## config.mk

```make
export PLATFORM = ihp-sg13g2
export DESIGN_NAME = bus_cycle_ctrl
export DESIGN_NICKNAME = d
export VERILOG_FILES = /design/src/rtl/bus_pkg.sv /design/src/rtl/bus_wait_timer.sv /design/src/rtl/bus_cycle_ctrl.sv
export SDC_FILE = /design/constraint.sdc
export NUM_CORES = 1
export LEC_CHECK = 0
export BUFFER_PORTS_ARGS = -buffer_cell sg13g2_buf_2
export CAP_MARGIN = 30
export CORE_MARGIN = 18
export CORE_UTILIZATION = 54
export DETAILED_ROUTE_END_ITERATION = 10
export PLACE_DENSITY = 0.86
export SYNTH_ARGS = -nofsm -noshare
export SYNTH_HDL_FRONTEND = slang
export SYNTH_HIERARCHICAL = 1
export SYNTH_SLANG_ARGS = --single-unit
export TNS_END_PERCENT = 50
```

## constraint.sdc

```tcl
create_clock -name phi1 -period 2.23 [get_ports phi1]
set_clock_uncertainty 0.2 [all_clocks]
set_input_delay 0.1115 -clock phi1 [delete_from_list [all_inputs] [get_ports phi1]]
set_output_delay 0.1115 -clock phi1 [all_outputs]
set_load 0.005 [all_outputs]
```

## src/rtl/bus_pkg.sv

```systemverilog
// Shared types and encodings for the 8085 bus cycle controller.
// Status and T-state codes match the pin-level and decoder conventions.
package bus_pkg;

    typedef enum logic [2:0] {
        CYC_FETCH = 3'd0,
        CYC_MRD   = 3'd1,
        CYC_MWR   = 3'd2,
        CYC_IORD  = 3'd3,
        CYC_IOWR  = 3'd4,
        CYC_INTA  = 3'd5
    } cyc_type_e;

    typedef enum logic [3:0] {
        ST_IDLE,
        ST_T1,
        ST_T2,
        ST_TW,
        ST_T3,
        ST_T4,
        ST_T5,
        ST_T6,
        ST_HOLD
    } bus_state_e;

    localparam logic [2:0] STAT_FETCH = 3'b011;
    localparam logic [2:0] STAT_MRD   = 3'b010;
    localparam logic [2:0] STAT_MWR   = 3'b001;
    localparam logic [2:0] STAT_IORD  = 3'b110;
    localparam logic [2:0] STAT_IOWR  = 3'b101;
    localparam logic [2:0] STAT_INTA  = 3'b111;

    localparam logic [6:0] TS_T1     = 7'b1000000;
    localparam logic [6:0] TS_T2     = 7'b0100000;
    localparam logic [6:0] TS_T3     = 7'b0010000;
    localparam logic [6:0] TS_T4     = 7'b0001000;
    localparam logic [6:0] TS_T5     = 7'b0000100;
    localparam logic [6:0] TS_T6     = 7'b0000010;
    localparam logic [6:0] TS_TRESET = 7'b0000001;

    function automatic logic [2:0] cyc_status(cyc_type_e t);
        logic [2:0] s;
        case (t)
            CYC_FETCH: s = STAT_FETCH;
            CYC_MRD:   s = STAT_MRD;
            CYC_MWR:   s = STAT_MWR;
            CYC_IORD:  s = STAT_IORD;
            CYC_IOWR:  s = STAT_IOWR;
            CYC_INTA:  s = STAT_INTA;
            default:   s = STAT_FETCH;
        endcase
        return s;
    endfunction

    function automatic logic is_read(cyc_type_e t);
        return (t == CYC_FETCH) || (t == CYC_MRD) ||
               (t == CYC_IORD) || (t == CYC_INTA);
    endfunction

    function automatic logic is_fetch_like(cyc_type_e t);
        return (t == CYC_FETCH) || (t == CYC_INTA);
    endfunction

    function automatic logic [6:0] tstate_code(bus_state_e s);
        logic [6:0] c;
        case (s)
            ST_T1:   c = TS_T1;
            ST_T2:   c = TS_T2;
            ST_T3:   c = TS_T3;
            ST_T4:   c = TS_T4;
            ST_T5:   c = TS_T5;
            ST_T6:   c = TS_T6;
            default: c = TS_TRESET;
        endcase
        return c;
    endfunction

endpackage

```

## src/rtl/bus_wait_timer.sv

```systemverilog
// Counts consecutive wait states and flags when the wait limit is reached.
// A limit of zero disables the forced termination.
module bus_wait_timer
    import bus_pkg::*;
#(
    parameter int MAX_WAIT = 15,
    parameter int WCNT_W   = 4
) (
    input  logic clk_i,
    input  logic rst_ni,
    input  logic clr_i,
    input  logic inc_i,
    output logic at_max_o
);

    logic [WCNT_W-1:0] wcnt_q, wcnt_d;

    always_comb begin
        wcnt_d = wcnt_q;
        if (clr_i) begin
            wcnt_d = '0;
        end else if (inc_i) begin
            wcnt_d = wcnt_q + 1'b1;
        end
    end

    always_ff @(posedge clk_i or negedge rst_ni) begin
        if (!rst_ni) begin
            wcnt_q <= '0;
        end else begin
            wcnt_q <= wcnt_d;
        end
    end

    assign at_max_o = (MAX_WAIT != 0) &&
                      (wcnt_q == WCNT_W'(MAX_WAIT));

endmodule

```

## src/rtl/bus_cycle_ctrl.sv

```systemverilog
// 8085 external bus machine-cycle sequencer: strobes, status, AD mux,
// READY wait states and HOLD/HLDA arbitration.
module bus_cycle_ctrl
    import bus_pkg::*;
#(
    parameter int MAX_WAIT = 15,
    parameter int WCNT_W   = 4
) (
    input  logic        phi1,
    input  logic        resetn,
    input  logic        cyc_req,
    input  logic [2:0]  cyc_type,
    input  logic        cyc_long,
    input  logic [15:0] cyc_addr,
    input  logic [7:0]  cyc_wdata,
    output logic        cyc_ack,
    output logic        cyc_done,
    output logic        cyc_err,
    output logic [7:0]  rdata,
    output logic [6:0]  tstate,
    output logic [7:0]  ad_out,
    output logic        ad_oe,
    input  logic [7:0]  ad_in,
    output logic [7:0]  a_hi,
    output logic        addr_oe,
    output logic        ALE,
    output logic        RDn,
    output logic        WRn,
    output logic        IOMn,
    output logic        S1,
    output logic        S0,
    output logic        ctl_oe,
    input  logic        READY,
    input  logic        HOLD,
    output logic        HLDA
);

    bus_state_e state_q, state_d;

    cyc_type_e   type_q, type_n;
    logic        long_q, long_n;
    logic [15:0] addr_q, addr_n;
    logic [7:0]  wdata_q, wdata_n;

    logic boundary, req_ok, ack, bad;
    logic tmo_hit, wait_inc, at_max, tmo_q;

    logic       ale_q, rdn_q, wrn_q;
    logic [2:0] stat_q;
    logic [7:0] ad_out_q, a_hi_q, rdata_q;
    logic       ad_oe_q, addr_oe_q, ctl_oe_q;
    logic       hlda_q, done_q, err_q;
    logic [6:0] tstate_q;

    assign req_ok = (cyc_type <= 3'd5);

    always_comb begin
        boundary = 1'b0;
        unique case (state_q)
            ST_IDLE: boundary = 1'b1;
            ST_T3:   boundary = !is_fetch_like(type_q);
            ST_T4:   boundary = !long_q;
            ST_T6:   boundary = 1'b1;
            default: boundary = 1'b0;
        endcase
    end

    always_comb begin
        state_d  = state_q;
        ack      = 1'b0;
        bad      = 1'b0;
        tmo_hit  = 1'b0;
        wait_inc = 1'b0;
        if (boundary) begin
            if (HOLD) begin
                state_d = ST_HOLD;
            end else if (cyc_req && req_ok) begin
                ack     = 1'b1;
                state_d = ST_T1;
            end else begin
                bad     = cyc_req;
                state_d = ST_IDLE;
            end
        end else begin
            unique case (state_q)
                ST_T1: state_d = ST_T2;
                ST_T2, ST_TW: begin
                    if (state_q == ST_TW && at_max) begin
                        state_d = ST_T3;
                        tmo_hit = 1'b1;
                    end else if (READY) begin
                        state_d = ST_T3;
                    end else begin
                        state_d  = ST_TW;
                        wait_inc = 1'b1;
                    end
                end
                ST_T3:   state_d = ST_T4;
                ST_T4:   state_d = ST_T5;
                ST_T5:   state_d = ST_T6;
                ST_HOLD: state_d = HOLD ? ST_HOLD : ST_IDLE;
                default: state_d = ST_IDLE;
            endcase
        end
    end

    // Outputs for the entered state are built from the freshly latched request.
    assign type_n  = ack ? cyc_type_e'(cyc_type) : type_q;
    assign long_n  = ack ? cyc_long  : long_q;
    assign addr_n  = ack ? cyc_addr  : addr_q;
    assign wdata_n = ack ? cyc_wdata : wdata_q;

    bus_wait_timer #(
        .MAX_WAIT (MAX_WAIT),
        .WCNT_W   (WCNT_W)
    ) u_wait (
        .clk_i    (phi1),
        .rst_ni   (resetn),
        .clr_i    (state_d == ST_T1),
        .inc_i    (wait_inc),
        .at_max_o (at_max)
    );

    always_ff @(posedge phi1 or negedge resetn) begin
        if (!resetn) begin
            state_q   <= ST_IDLE;
            type_q    <= CYC_FETCH;
            long_q    <= 1'b0;
            addr_q    <= '0;
            wdata_q   <= '0;
            tmo_q     <= 1'b0;
            ale_q     <= 1'b0;
            rdn_q     <= 1'b1;
            wrn_q     <= 1'b1;
            stat_q    <= 3'b000;
            ad_out_q  <= '0;
            ad_oe_q   <= 1'b0;
            a_hi_q    <= '0;
            addr_oe_q <= 1'b0;
            ctl_oe_q  <= 1'b0;
            hlda_q    <= 1'b0;
            done_q    <= 1'b0;
            err_q     <= 1'b0;
            rdata_q   <= '0;
            tstate_q  <= TS_TRESET;
        end else begin
            state_q  <= state_d;
            type_q   <= type_n;
            long_q   <= long_n;
            addr_q   <= addr_n;
            wdata_q  <= wdata_n;
            tstate_q <= tstate_code(state_d);
            hlda_q   <= (state_d == ST_HOLD);
            ctl_oe_q <= (state_d != ST_HOLD);
            done_q   <= (state_q == ST_T3);
            err_q    <= bad || (state_q == ST_T3 && tmo_q);
            if (state_q == ST_T3 && is_read(type_q)) begin
                rdata_q <= ad_in;
            end
            if (state_d == ST_T1) begin
                tmo_q <= 1'b0;
            end else if (tmo_hit) begin
                tmo_q <= 1'b1;
            end
            ale_q     <= (state_d == ST_T1);
            rdn_q     <= 1'b1;
            wrn_q     <= 1'b1;
            ad_oe_q   <= 1'b0;
            addr_oe_q <= 1'b0;
            unique case (state_d)
                ST_T1: begin
                    ad_out_q  <= addr_n[7:0];
                    ad_oe_q   <= 1'b1;
                    a_hi_q    <= addr_n[15:8];
                    addr_oe_q <= 1'b1;
                    stat_q    <= cyc_status(type_n);
                end
                ST_T2, ST_TW, ST_T3: begin
                    addr_oe_q <= 1'b1;
                    if (is_read(type_n)) begin
                        rdn_q <= 1'b0;
                    end else begin
                        wrn_q    <= 1'b0;
                        ad_out_q <= wdata_n;
                        ad_oe_q  <= 1'b1;
                    end
                end
                ST_T4, ST_T5, ST_T6: addr_oe_q <= 1'b1;
                default: ;
            endcase
        end
    end

    assign cyc_ack  = ack;
    assign cyc_done = done_q;
    assign cyc_err  = err_q;
    assign rdata    = rdata_q;
    assign tstate   = tstate_q;
    assign ad_out   = ad_out_q;
    assign ad_oe    = ad_oe_q;
    assign a_hi     = a_hi_q;
    assign addr_oe  = addr_oe_q;
    assign ALE      = ale_q;
    assign RDn      = rdn_q;
    assign WRn      = wrn_q;
    assign IOMn     = stat_q[2];
    assign S1       = stat_q[1];
    assign S0       = stat_q[0];
    assign ctl_oe   = ctl_oe_q;
    assign HLDA     = hlda_q;

endmodule

```

# After elaboration in Yosys (flattened, before gate mapping)

Cells that the tools add are included.

Flip-flop bits (word level): 80
Latch bits: 0
Bits in writable memories: 0
Bits in read-only memories: 0
Bits of input ports: 41
Word-level logic and storage cells: 113
Memories kept: 0

Add/sub/neg operators: 1
Multipliers: 0
Div/mod/pow operators: 0
Magnitude comparators: 1
Equal/unequal tests: 27
Shift-type cells: 0
Muxes and demuxes: 38
Bitwise logic cells: 0
Reduce and logical (&&, ||, !) cells: 25

Operator list:

| kind                                                            | count |
|---|---|
| 7-bit case mux with 6 select lines                              | 1 |
| 4-bit by 3-bit == test with 1-bit output, second input constant | 8 |
| 4-bit case mux with 6 select lines                              | 1 |
| 1-bit two-way mux                                               | 21 |
| 4-bit two-way mux                                               | 5 |
| 4-bit by 2-bit == test with 1-bit output, second input constant | 4 |
| 16-bit two-way mux                                              | 1 |
| 8-bit two-way mux                                               | 2 |
| 8-bit case mux with 2 select lines                              | 1 |
| 3-bit case mux with 5 select lines                              | 1 |
| 4-bit == test, second input constant                            | 3 |
| 3-bit by 2-bit == test with 1-bit output, second input constant | 3 |
| 3-bit == test, second input constant                            | 3 |
| 3-bit two-way mux                                               | 3 |
| 4-bit by 1-bit == test with 1-bit output, second input constant | 2 |
| 1-bit logical OR                                                | 8 |
| 7-bit OR reduction                                              | 1 |
| 3-bit by 1-bit == test with 1-bit output, second input constant | 2 |
| 3-bit logical NOT                                               | 2 |
| 2-bit nonzero test                                              | 3 |
| 4-bit by 1-bit adder with 4-bit output, second input constant   | 1 |
| 1-bit logical AND                                               | 4 |
| 4-bit logical NOT                                               | 1 |
| 4-bit != test, second input constant                            | 1 |
| other kinds (8)                                                 | 10 |

# Depth between registers and ports, before layout

Gate-level depths: netlist of the first run.

Depth in word-level cells: 12
Depth in mapped cells: 8
Depth with buffers taken out: 7

# Modules after synthesis

Netlist of the first run, hierarchy kept.

Modules (own cells, without submodules):

| module         | instances | cells an instance | area each (um^2) | sequential area each (um^2) |
|---|---|---|---|---|
| bus_cycle_ctrl | 1         | 187               | 4,572.2          | 2,841.4 |
| bus_wait_timer | 1         | 16                | 324.8            | 196.0 |

# Least setup slack after synthesis of the first run

No wires, ideal clock.

Path type: flip-flop to flip-flop
Start point: register state_q[1]
End point: register u_wait.wcnt_q[0]
Arrival: 0.976 ns
Setup slack: 0.933 ns
Cell stages (with the launch flop): 8
Path buffers: 2
Cell sequence: dfrbpq_1 or2_2 nor4_2 a22oi_1 buf_8 buf_8 inv_1 nor2_1

Word-level cells in the longest chain between the ends: 7
Elaborated cells on any way between the ends: 22

Ends and longest elaborated chain:

| item                                                           | RTL line                                   | source |
|---|---|---|
| start, declared                                                | bus_cycle_ctrl.sv:38                       | `bus_state_e state_q, state_d;` |
| start signal, assigned                                         | bus_cycle_ctrl.sv:147                      | `state_q <= state_d;` |
| 4-bit by 2-bit == test with 1-bit output                       | bus_cycle_ctrl.sv:85, bus_cycle_ctrl.sv:88 |  |
| 1-bit logical AND                                              | bus_cycle_ctrl.sv:88                       | `if (state_q == ST_TW && at_max) begin` |
| 3-bit two-way mux                                              | bus_cycle_ctrl.sv:88                       |  |
| 4-bit case mux with 6 select lines                             | bus_cycle_ctrl.sv:85                       | `unique case (state_q)` |
| 4-bit two-way mux                                              | bus_cycle_ctrl.sv:74                       | `if (boundary) begin` |
| 4-bit by 1-bit == test with 1-bit output                       | bus_cycle_ctrl.sv:119                      | `.clr_i (state_d == ST_T1),` |
| 4-bit two-way mux / 2-bit nonzero test (equally long branches) | --                                         |  |
| end signal, assigned                                           | bus_wait_timer.sv:31                       | `wcnt_q <= wcnt_d;` |
| end, declared                                                  | bus_wait_timer.sv:16                       | `logic [WCNT_W-1:0] wcnt_q, wcnt_d;` |

Parallel ways exist; a longest one is shown, timed or not.
A chain may end at the register's enable or synchronous reset.

# Worst setup path after layout of the first run

Start point: register state_q[1]
End point: output port cyc_ack

Word-level cells in the longest chain between the ends: 4
Elaborated cells on any way between the ends: 7

Ends and longest elaborated chain:

| item                                                                                 | RTL line             | source |
|---|---|---|
| 4-bit by 3-bit == test with 1-bit output / 4-bit logical NOT (equally long branches) | bus_cycle_ctrl.sv:59 | `unique case (state_q)` |
| 2-bit OR reduction (no line)                                                         | --                   |  |
| 1-bit case mux with 3 select lines *                                                 | bus_cycle_ctrl.sv:59 |  |
| 1-bit two-way mux *                                                                  | bus_cycle_ctrl.sv:74 |  |
| end, declared                                                                        | bus_cycle_ctrl.sv:16 | `output logic cyc_ack,` |

Mark *: on every way between the ends. The rest lies on a longest branch, timed or not.

==> impl_metrics.ini, run 1 <==
[layout]
diodes = 0
synthToLayoutAreaGrowth_pct = 36.5
fin_util_pct = 77.9
nets = 400
drive_above_1_share_pct = 30.6

[clock_tree]
postCtsSetupBuffers = 0
clock_sinks = 62
cts_hold_buf = 42
clk_pin_slew_ns = 0.03
cts_max_path_buffers = 2
cts_root_buf = buf_4
clkLatencyLatePin_ns = 0.33
cts_tree = done
cts_buffers = 17
post_cts_resized = 0
cts-htree-levels = 4

[floorplan]
initial_utilization_pct = 57.1
core_region_area_sq_mm = 0.00858
fp-row-count = 24
taps = 0
ios = 85
die_x_um = 131
die_area_sq_mm = 0.0172
fp.dieH_um = 131

[synth]
ys_ff_latch = 62
syn_avg_cell_area_sq_um = 24.1
ys_types = 32
yosysWarnings = 4
yosysSeqAreaShare_pct = 62.0
synthesis.nets = 244
synthCells = 203
synth_top_area_share_pct = 62.0
yosys-top-cells-area = dfrbpq_1 62%, mux2_1 17%, buf_16 2.8%
synth_common_cells = 62 x dfrbpq_1, 46 x mux2_1, 11 x inv_1
yosysTopAreaCell = dfrbpq_1
synth_most_common_cell = dfrbpq_1
synth.cell_area_sq_mm = 0.00490
synth_flop_cell = dfrbpq_1

[drt]
viasPerCell = 5.43
drtPass1Iterations = 4
drt-initial-drc-count = 113
wire_per_inst_um = 26.0
antenna_left = 0
metal4_length_um = 224
routed_wl_mm = 9.34
vias = 1951
drc_errors = 0
metal2Wirelength_mm = 5.42
metal3_length_mm = 3.70

[setup_path]
crit_start = state_q[1]
crit_type = reg -> out
path_max_fanout = 8
critPathLaunchType = register
path_delay_family = buffers and inverters
worstPathArrival_ns = 1.55
worstPathCellList = buf_1 > or2_2 > nor4_2 > a22oi_1 > inv_1 > buf_2
end_kind = output pin
crit_buf_inv = 3
slowest_stage = a22oi_1
reg2reg_from = state_q[1]
required_ns = 1.92
r2r_slack_ns = 0.45
critPathMaxStageDelay_ns = 0.25

[outcome]
violations = fanout limit
status = finished, violations left

[grt]
grt_overflow = 0
track_usage_pct = 7.87
grt_pass1_vias = 2169
grt_pass1_wl_mm = 14.6
antenna_found_initial = 0
grt_max_degree = 17

[pwr]
vdd_drop_max_uv = 4070
p_per_area_mw_per_mm2 = 602
leakage_nw = 183

[placed_design]
gp_congestion = 0.528
io_buffers = 84
dp_hpwl_mm = 6.83

[timing]
tightest_slew_ns = 0.354
setup_viol = 0
hold_viol = 0
final.setup.tns_ns = 0
whs_ns = 0.0860
maxSlewHeadroom_pct = 85.9
drv_fanout = 1
rsz0062_at_grt = false
period_share_pct = 83.3
fmax_ghz = 0.538
final.min_clock_period_ns = 1.86
finalMaxSlewViolations = 0

[flow_run]
cap_violations = 0

[hold_path]
min_from = stat_q[1]
hp-class = reg -> reg
[placed cells by master, fill, tap and decap left out, drive strengths merged, types with 3 or more instances in the layout]
cell type    instances
a21o                 3
dfrbpq              62
nor3                 4
o21ai                9
mux2                46
nand2               11
and3                 3
a21oi                5
xor2                 3
nand3                3
nand2b               7
nor2                 9
buf                120
nor2b                5
dlygate4sd3         42
inv                 13
[layer usage]
metal   vias up  track usage (%)  part of all wire, %
Metal5        -                0                    0
Metal4        0           0.0817                  2.4
Metal3       42             11.1                   40
Metal2      849             21.7                   58
Metal1     1060                -                    -
[through the flow]
step / total power, mW / cell area [sq um] / cells / setup slack, ns
final: 4.03 / 6680 / 359 / 0.372
after global routing: 4.22 / 6680 / 359 / 0.237
after CTS: 4.04 / 6680 / 359 / 0.357
after detailed placement: 3.16 / 5590 / 298 / 0.446
after global placement: 3.13 / 5590 / 298 / 0.529
after floorplan: 2.80 / 4900 / 203 / 0.933
[registers in the layout, summed over array words and instances (netlist names), 3 cells and up]
register       flops
wdata_q            8
stat_q             3
ad_out             8
tstate             6
u_wait/wcnt_q      4
rdata              8
state_q            3
a_hi               8
type_q             3
[worst reg2reg max path, stage by stage (launching register included)]
cell,delay [ns]
dfrbpq_1,0.21
buf_1,0.13
or3_1,0.11
o21ai_1,0.08
a22oi_1,0.30
buf_2,0.21
buf_1,0.21
mux2_1,0.21
[cell families after synthesis]
group / count (synthesis) / synth area share [%]
flip-flops: 62 / 62.0
AO/OA/AOI/OAI: 19 / 3.81
AND/OR/NAND/NOR: 53 / 10.3
buffers and inverters: 19 / 5.59
multiplexers: 46 / 17.0
XOR/XNOR: 4 / 1.19
[area by class of cell]
cell class	instances	area, sq um
Clock buffer	17	392
Clock inverter	2	10.9
Fill cell	321	1900
Inverter	11	59.9
Multi-Input combinational cell	122	1590
Sequential cell	62	3040
Timing Repair Buffer	145	1600
[where the power goes]
part	switching, mW	internal (mW)	total [mW]
combinational	0.368	0.569	0.937
sequential	0.158	2.10	2.26
clock	0.289	0.541	0.831
total	0.816	3.21	4.03
[final timing paths]
kind / endpoint / cells after the start
max: cyc_ack / 6
min: stat_q[1] / 2
max reg2reg: a_hi[6] / 7
min reg2reg: stat_q[1] / 2
max in group asynchronous: a_hi[2] / 5
min in group asynchronous: u_wait/wcnt_q[1] / 2
(Power assumes the default switching activity.)
==> inputs of run 2 (changes only) <==
ABC_AREA = 1   (was not set)
CORE_UTILIZATION = 53   (was 54)
PLACE_DENSITY = 0.82   (was 0.86)
clock period = 1.83 ns   (was 2.23 ns; I/O delays follow)
==> run 2 against run 1 <==
The flow still finishes with violations (fanout limit). Sequential cell count grew 8. Register-to-register slack lost 0.38 ns. Critical path type is now reg -> reg. Area after synthesis grew 18%. Highest routed layer unchanged. Worst setup slack lost 0.30 ns. Die area grew 14%.
==> impl_metrics.ini, run 2 <==
[setup_path]
slowest_stage = dfrbpq_2
end_kind = register
critPathMaxStageDelay_ns = 0.21
worstPathArrival_ns = 1.76
path_delay_family = simple AND/OR/NAND/NOR gates
crit_buf_inv = 4
required_ns = 1.84
critPathLaunchType = register
crit_type = reg -> reg
path_max_fanout = 8
worstPathCellList = inv_1 > nand2_1 > nand2_1 > nand2_1 > nand2_2 > nand2_2 > nand3_1 > buf_2 > buf_1 > nand2_1 > nand2_2 > nand2_2 > nand2_2 > nand3_1 > buf_4 > nand3_1 > nand2_1

[timing]
setup_viol = 0
hold_viol = 0
tightest_slew_ns = 0.237
maxSlewHeadroom_pct = 90.5
final.setup.tns_ns = 0
period_share_pct = 96.1
fmax_ghz = 0.569
drv_fanout = 1
finalMaxSlewViolations = 0
final.min_clock_period_ns = 1.76
whs_ns = 0.0938
finalWorstSetupSlack_ns = 0.0721

[floorplan]
die_area_sq_mm = 0.0197
die_x_um = 140
core_region_area_sq_mm = 0.0106
ios = 85
fp.dieH_um = 140
fp-row-count = 27
taps = 0
initial_utilization_pct = 54.5

[clock_tree]
cts-htree-levels = 4
clock_sinks = 70
cts_buffers = 17
cts_max_path_buffers = 2
clk_pin_slew_ns = 0.03
clkLatencyLatePin_ns = 0.33
cts_root_buf = buf_4
cts_tree = done

[synth]
synth-compound-area-share_pct = 6.35
synthMuxAreaShare_pct = 3.46
synth_comb_area_leader = simple AND/OR/NAND/NOR gates
yosysTopAreaCell = dfrbpq_1
synth_simple_gate_area_share_pct = 20.8
synth.cell_area_sq_mm = 0.00577
synth_common_cells = 70 x dfrbpq_1, 60 x nand2_1, 52 x inv_1
synthesis.nets = 370
yosysWarnings = 4
syn_avg_cell_area_sq_um = 17.5
synth_top_area_share_pct = 59.4
ys_types = 24
synth_xor_area_share_pct = 0
yosys-top-cells-area = dfrbpq_1 59%, nand2_1 7.5%, o21ai_1 5.5%
synth_flop_cell = dfrbpq_1
synthCells = 329
synth_most_common_cell = dfrbpq_1
yosysSeqAreaShare_pct = 59.4
ys_ff_latch = 70

[drt]
vias = 2855
metal4_length_um = 390
antenna_left = 0
drt-initial-drc-count = 167
metal3_length_mm = 4.52
drc_errors = 0
drtPass1Iterations = 4
metal2Wirelength_mm = 7.07
routed_wl_mm = 12.0
viasPerCell = 5.43
wire_per_inst_um = 22.8

[pwr]
vdd_drop_max_uv = 10600
p_per_area_mw_per_mm2 = 600
design_power_total_mw = 4.79
leakage_nw = 238

[grt]
track_usage_pct = 8.34
grt_pass1_vias = 2812
grt_overflow = 0
grt_max_degree = 17
antenna_found_initial = 0
grt_pass1_wl_mm = 18.3

[layout]
layout_commonest_cell = buf_2
layout_common_cells = 88 x buf_2, 66 x dfrbpq_1, 61 x inv_1
nets = 559
drive_above_1_share_pct = 28.9
diodes = 0
synthToLayoutAreaGrowth_pct = 38.4

[outcome]
violations = fanout limit
status = finished, violations left

[placed_design]
io_buffers = 84
preCtsSetupSlack_ns = 0.00122
gp_congestion = 0.520
dp_hpwl_mm = 8.26

[flow_run]
cap_violations = 0

[hold_path]
hp-class = reg -> reg
run 2: cell types whose count changed in the layout (fill, tap and decap cells not counted), sizes merged, moves of 8 or more:
cell    previous run  this run
inv               13        67
nand2             11        70
nand3              3        23
dfrbpq            62        70
buf              120       158
o21ai              9        35
mux2              46        11
run 2: worst reg2reg max path: stages, from the launching register on:
cell and delay [ns]:
dfrbpq_2 0.21, inv_1 0.05, nand2_1 0.05, nand2_1 0.07
nand2_1 0.06, nand2_2 0.06, nand2_2 0.06, nand3_1 0.12
buf_2 0.12, buf_1 0.08, nand2_1 0.05, nand2_2 0.07
nand2_2 0.05, nand2_2 0.06, nand3_1 0.07, buf_4 0.12
nand3_1 0.09, nand2_1 0.06
run 2: cells by family after synthesis:
family,Yosys count
compound gates,40
buf+inv,71
flops,70
mux,11
simple gates,137
run 2: worst paths after layout:
kind	slack (ns)	endpoint	start	cells past startpoint
setup / recovery	0.07	ad_out[0]	type_q[2]	17
hold / removal	0.09	tmo_q	tmo_q	2
setup reg to reg	0.07	ad_out[0]	type_q[2]	17
hold reg to reg	0.09	tmo_q	tmo_q	2
max in group asynchronous	0.79	state_q[1]	resetn	4
min in group asynchronous	0.11	a_hi[4]	resetn	2
run 2: report_power, final:
group / switching, mW / internal (mW)
registers: 0.125 / 2.62
clock network: 0.417 / 0.674
logic: 0.457 / 0.496
total: 0.999 / 3.79
run 2: per-stage QoR:
stage	utilization, %	std cells	area, sq um
2_1_floorplan	-	329	5770
3_3_place_gp	61.7	433	6530
3_5_place_dp	61.7	433	6530
4_1_cts	73.0	505	7720
5_1_grt	75.4	526	7980
6_report	75.4	526	7980
run 2: area by class of cell:
cell class	instances	area, sq um
flip-flops and latches	70	3440
fillers	412	2600
repair buffers	184	1990
multi-input cells	188	1790
clock buffers	17	392
inverters	57	325
clock inverters	10	54.4
run 2: repair_timing:
item	in CTS	in global routing
setup buffers	2	21
resized for setup	8	24
setup endpoints to repair	4	19
hold buffers	43	0
pin swaps	0	22
hold endpoints to repair	58	0
cloned	0	0
run 2: routing by layer:
metal,global-route usage (%),up-vias,part of all wire (%)
Metal5,0,-,0
Metal4,0,0,3.3
Metal3,11.3,73,38
Metal2,23.6,1295,59
Metal1,-,1487,-
==> inputs of run 3 (changes only) <==
ABC_AREA = not set   (was 1)
CORE_UTILIZATION = 50   (was 53)
PLACE_DENSITY = 0.8   (was 0.82)
==> run 3 against run 2 <==
The flow still finishes with violations (fanout limit). Sequential cell count decreased by 8. Sequential power about the same. Hold slack got worse by 0.024 ns. Register-to-register slack improved by 0.03 ns. Critical path depth decreased by 11. Via count decreased by 32%. Highest routed layer unchanged.
==> impl_metrics.ini, run 3 (same netlist as run 1, synthesis figures left out) <==
[layout]
final-instance-count-excl-fill = 360
multi_input_comb_area_sq_mm = 0.00159
drive_above_1_share_pct = 31.1
synthToLayoutAreaGrowth_pct = 36.6
fin_util_pct = 71.9
layout_common_cells = 89 x buf_2, 62 x dfrbpq_1, 46 x mux2_1
nets = 401
diodes = 0
layout_commonest_cell = buf_2
fillers = 395
fin_area_sq_mm = 0.00669
regArea_sq_mm = 0.00304

[pwr]
vdd_drop_max_uv = 6070
sw_frac_of_total_pct = 20.2
design_power_total_mw = 4.90
p_seq_share_pct = 56.0
intPower_mw = 3.91
pwr-share-comb_pct = 23.4
leakage_nw = 223
clockPowerShare_pct = 20.6
p_sw_uw = 989
p_per_area_mw_per_mm2 = 733

[floorplan]
die_x_um = 135
die_area_sq_mm = 0.0182
taps = 0
fp-row-count = 25
fp.dieH_um = 135
initial_utilization_pct = 52.7
ios = 85
core_region_area_sq_mm = 0.00930

[drt]
viasPerCell = 5.41
drt-initial-drc-count = 98
wire_per_inst_um = 25.7
antenna_left = 0
drtPass1Iterations = 4
routed_wl_mm = 9.26
drc_errors = 0
vias = 1948

[timing]
finalMaxSlewViolations = 0
period_share_pct = 94.2
rsz0062_at_grt = false
whs_ns = 0.0697
setup_viol = 0
drv_fanout = 1
tightest_slew_ns = 0.250
final.min_clock_period_ns = 1.72
finalWorstSetupSlack_ns = 0.106
hold_viol = 0
final.setup.tns_ns = 0
fmax_ghz = 0.580
maxSlewHeadroom_pct = 90.0

[clock_tree]
post_cts_resized = 0
postCtsSetupBuffers = 0
cts_hold_buf = 42
cts_tree = done
cts_buffers = 17
clock_sinks = 62
cts_max_path_buffers = 2
clk_pin_slew_ns = 0.03
cts-htree-levels = 4
clkLatencyLatePin_ns = 0.32
cts_root_buf = buf_4

[placed_design]
dp_cells = 299
dp_hpwl_mm = 6.62
preCtsSetupSlack_ns = 0.297
io_buffers = 84
gp_congestion = 0.502
postPlaceCellArea_sq_mm = 0.00560

[grt]
grt_max_degree = 17
grt_pass1_vias = 2145
antenna_found_initial = 0
track_usage_pct = 7.35
grt_pass1_wl_mm = 14.3
grt_overflow = 0

[setup_path]
worstPathArrival_ns = 1.73
crit_start = HLDA
path_max_fanout = 8
end_kind = register
required_ns = 1.84
ff2ff_path_depth = 6
reg2reg_from = HLDA
crit_type = reg -> reg
critPathLaunchType = register

[hold_path]
hp-class = in -> reg
holdPathStages = 3
min_from = HOLD

[outcome]
violations = fanout limit
status = finished, violations left

[flow_run]
cap_violations = 0
==> run 3: cell count changes in the layout (fill, tap and decap cells not counted), moves of 4 or more <==
cell | before | now
inv_1 | 61 | 13
inv_2 | 5 | 0
dfrbpq_1 | 66 | 62
o21ai_1 | 35 | 9
nand3_1 | 23 | 3
dfrbpq_2 | 4 | 0
nand2_2 | 15 | 1
nand2_1 | 55 | 10
nand4_1 | 7 | 2
nor2_2 | 8 | 2
buf_1 | 45 | 15
nand2b_2 | 5 | 1
mux2_1 | 11 | 46
buf_8 | 21 | 16
==> run 3: final timing paths <==
kind                                    endpoint  slack, ns
worst max-delay path                     cyc_err       0.11
worst min-delay path                      ctl_oe       0.07
worst max register to register           cyc_err       0.11
worst min register to register         stat_q[1]       0.08
max in group asynchronous                    RDn       0.77
min in group asynchronous       u_wait/wcnt_q[3]       0.17
==> run 3: critical path, stage by stage, from the launching register on <==
cell,delay [ns]
dfrbpq_1,0.24
nand2b_2,0.16
nor2_2,0.13
a22oi_1,0.20
or2_1,0.18
o21ai_1,0.10
dlygate4sd3_1,0.39
==> run 3: final cells by class <==
type                       count  area share, %
clock buffer                  17           5.86
clock inverter                 2          0.163
inverter                      11          0.895
multi-input combinational    122           23.7
sequential                    62           45.4
timing repair buffer         146           24.0
==> run 3: per-layer routing <==
layer / wire, um / track usage [%] / up-vias
Metal5: 0 / 0 / -
Metal3: 3730 / 10.7 / 28
Metal2: 5380 / 19.8 / 853
Metal4: 147 / 0 / 0
Metal1: - / - / 1067
==> run 3: power by group through the flow <==
| stage | clock (mW) | combinational [mW] | sequential [mW] |
|---|---|---|---|
| 2_1_floorplan | 0 | 0.687 | 2.73 |
| 3_3_place_gp | 0 | 1.07 | 2.75 |
| 3_5_place_dp | 0 | 1.09 | 2.76 |
| 4_1_cts | 1.03 | 1.15 | 2.74 |
| 5_1_grt | 1.10 | 1.27 | 2.79 |
| 6_report | 1.01 | 1.15 | 2.75 |
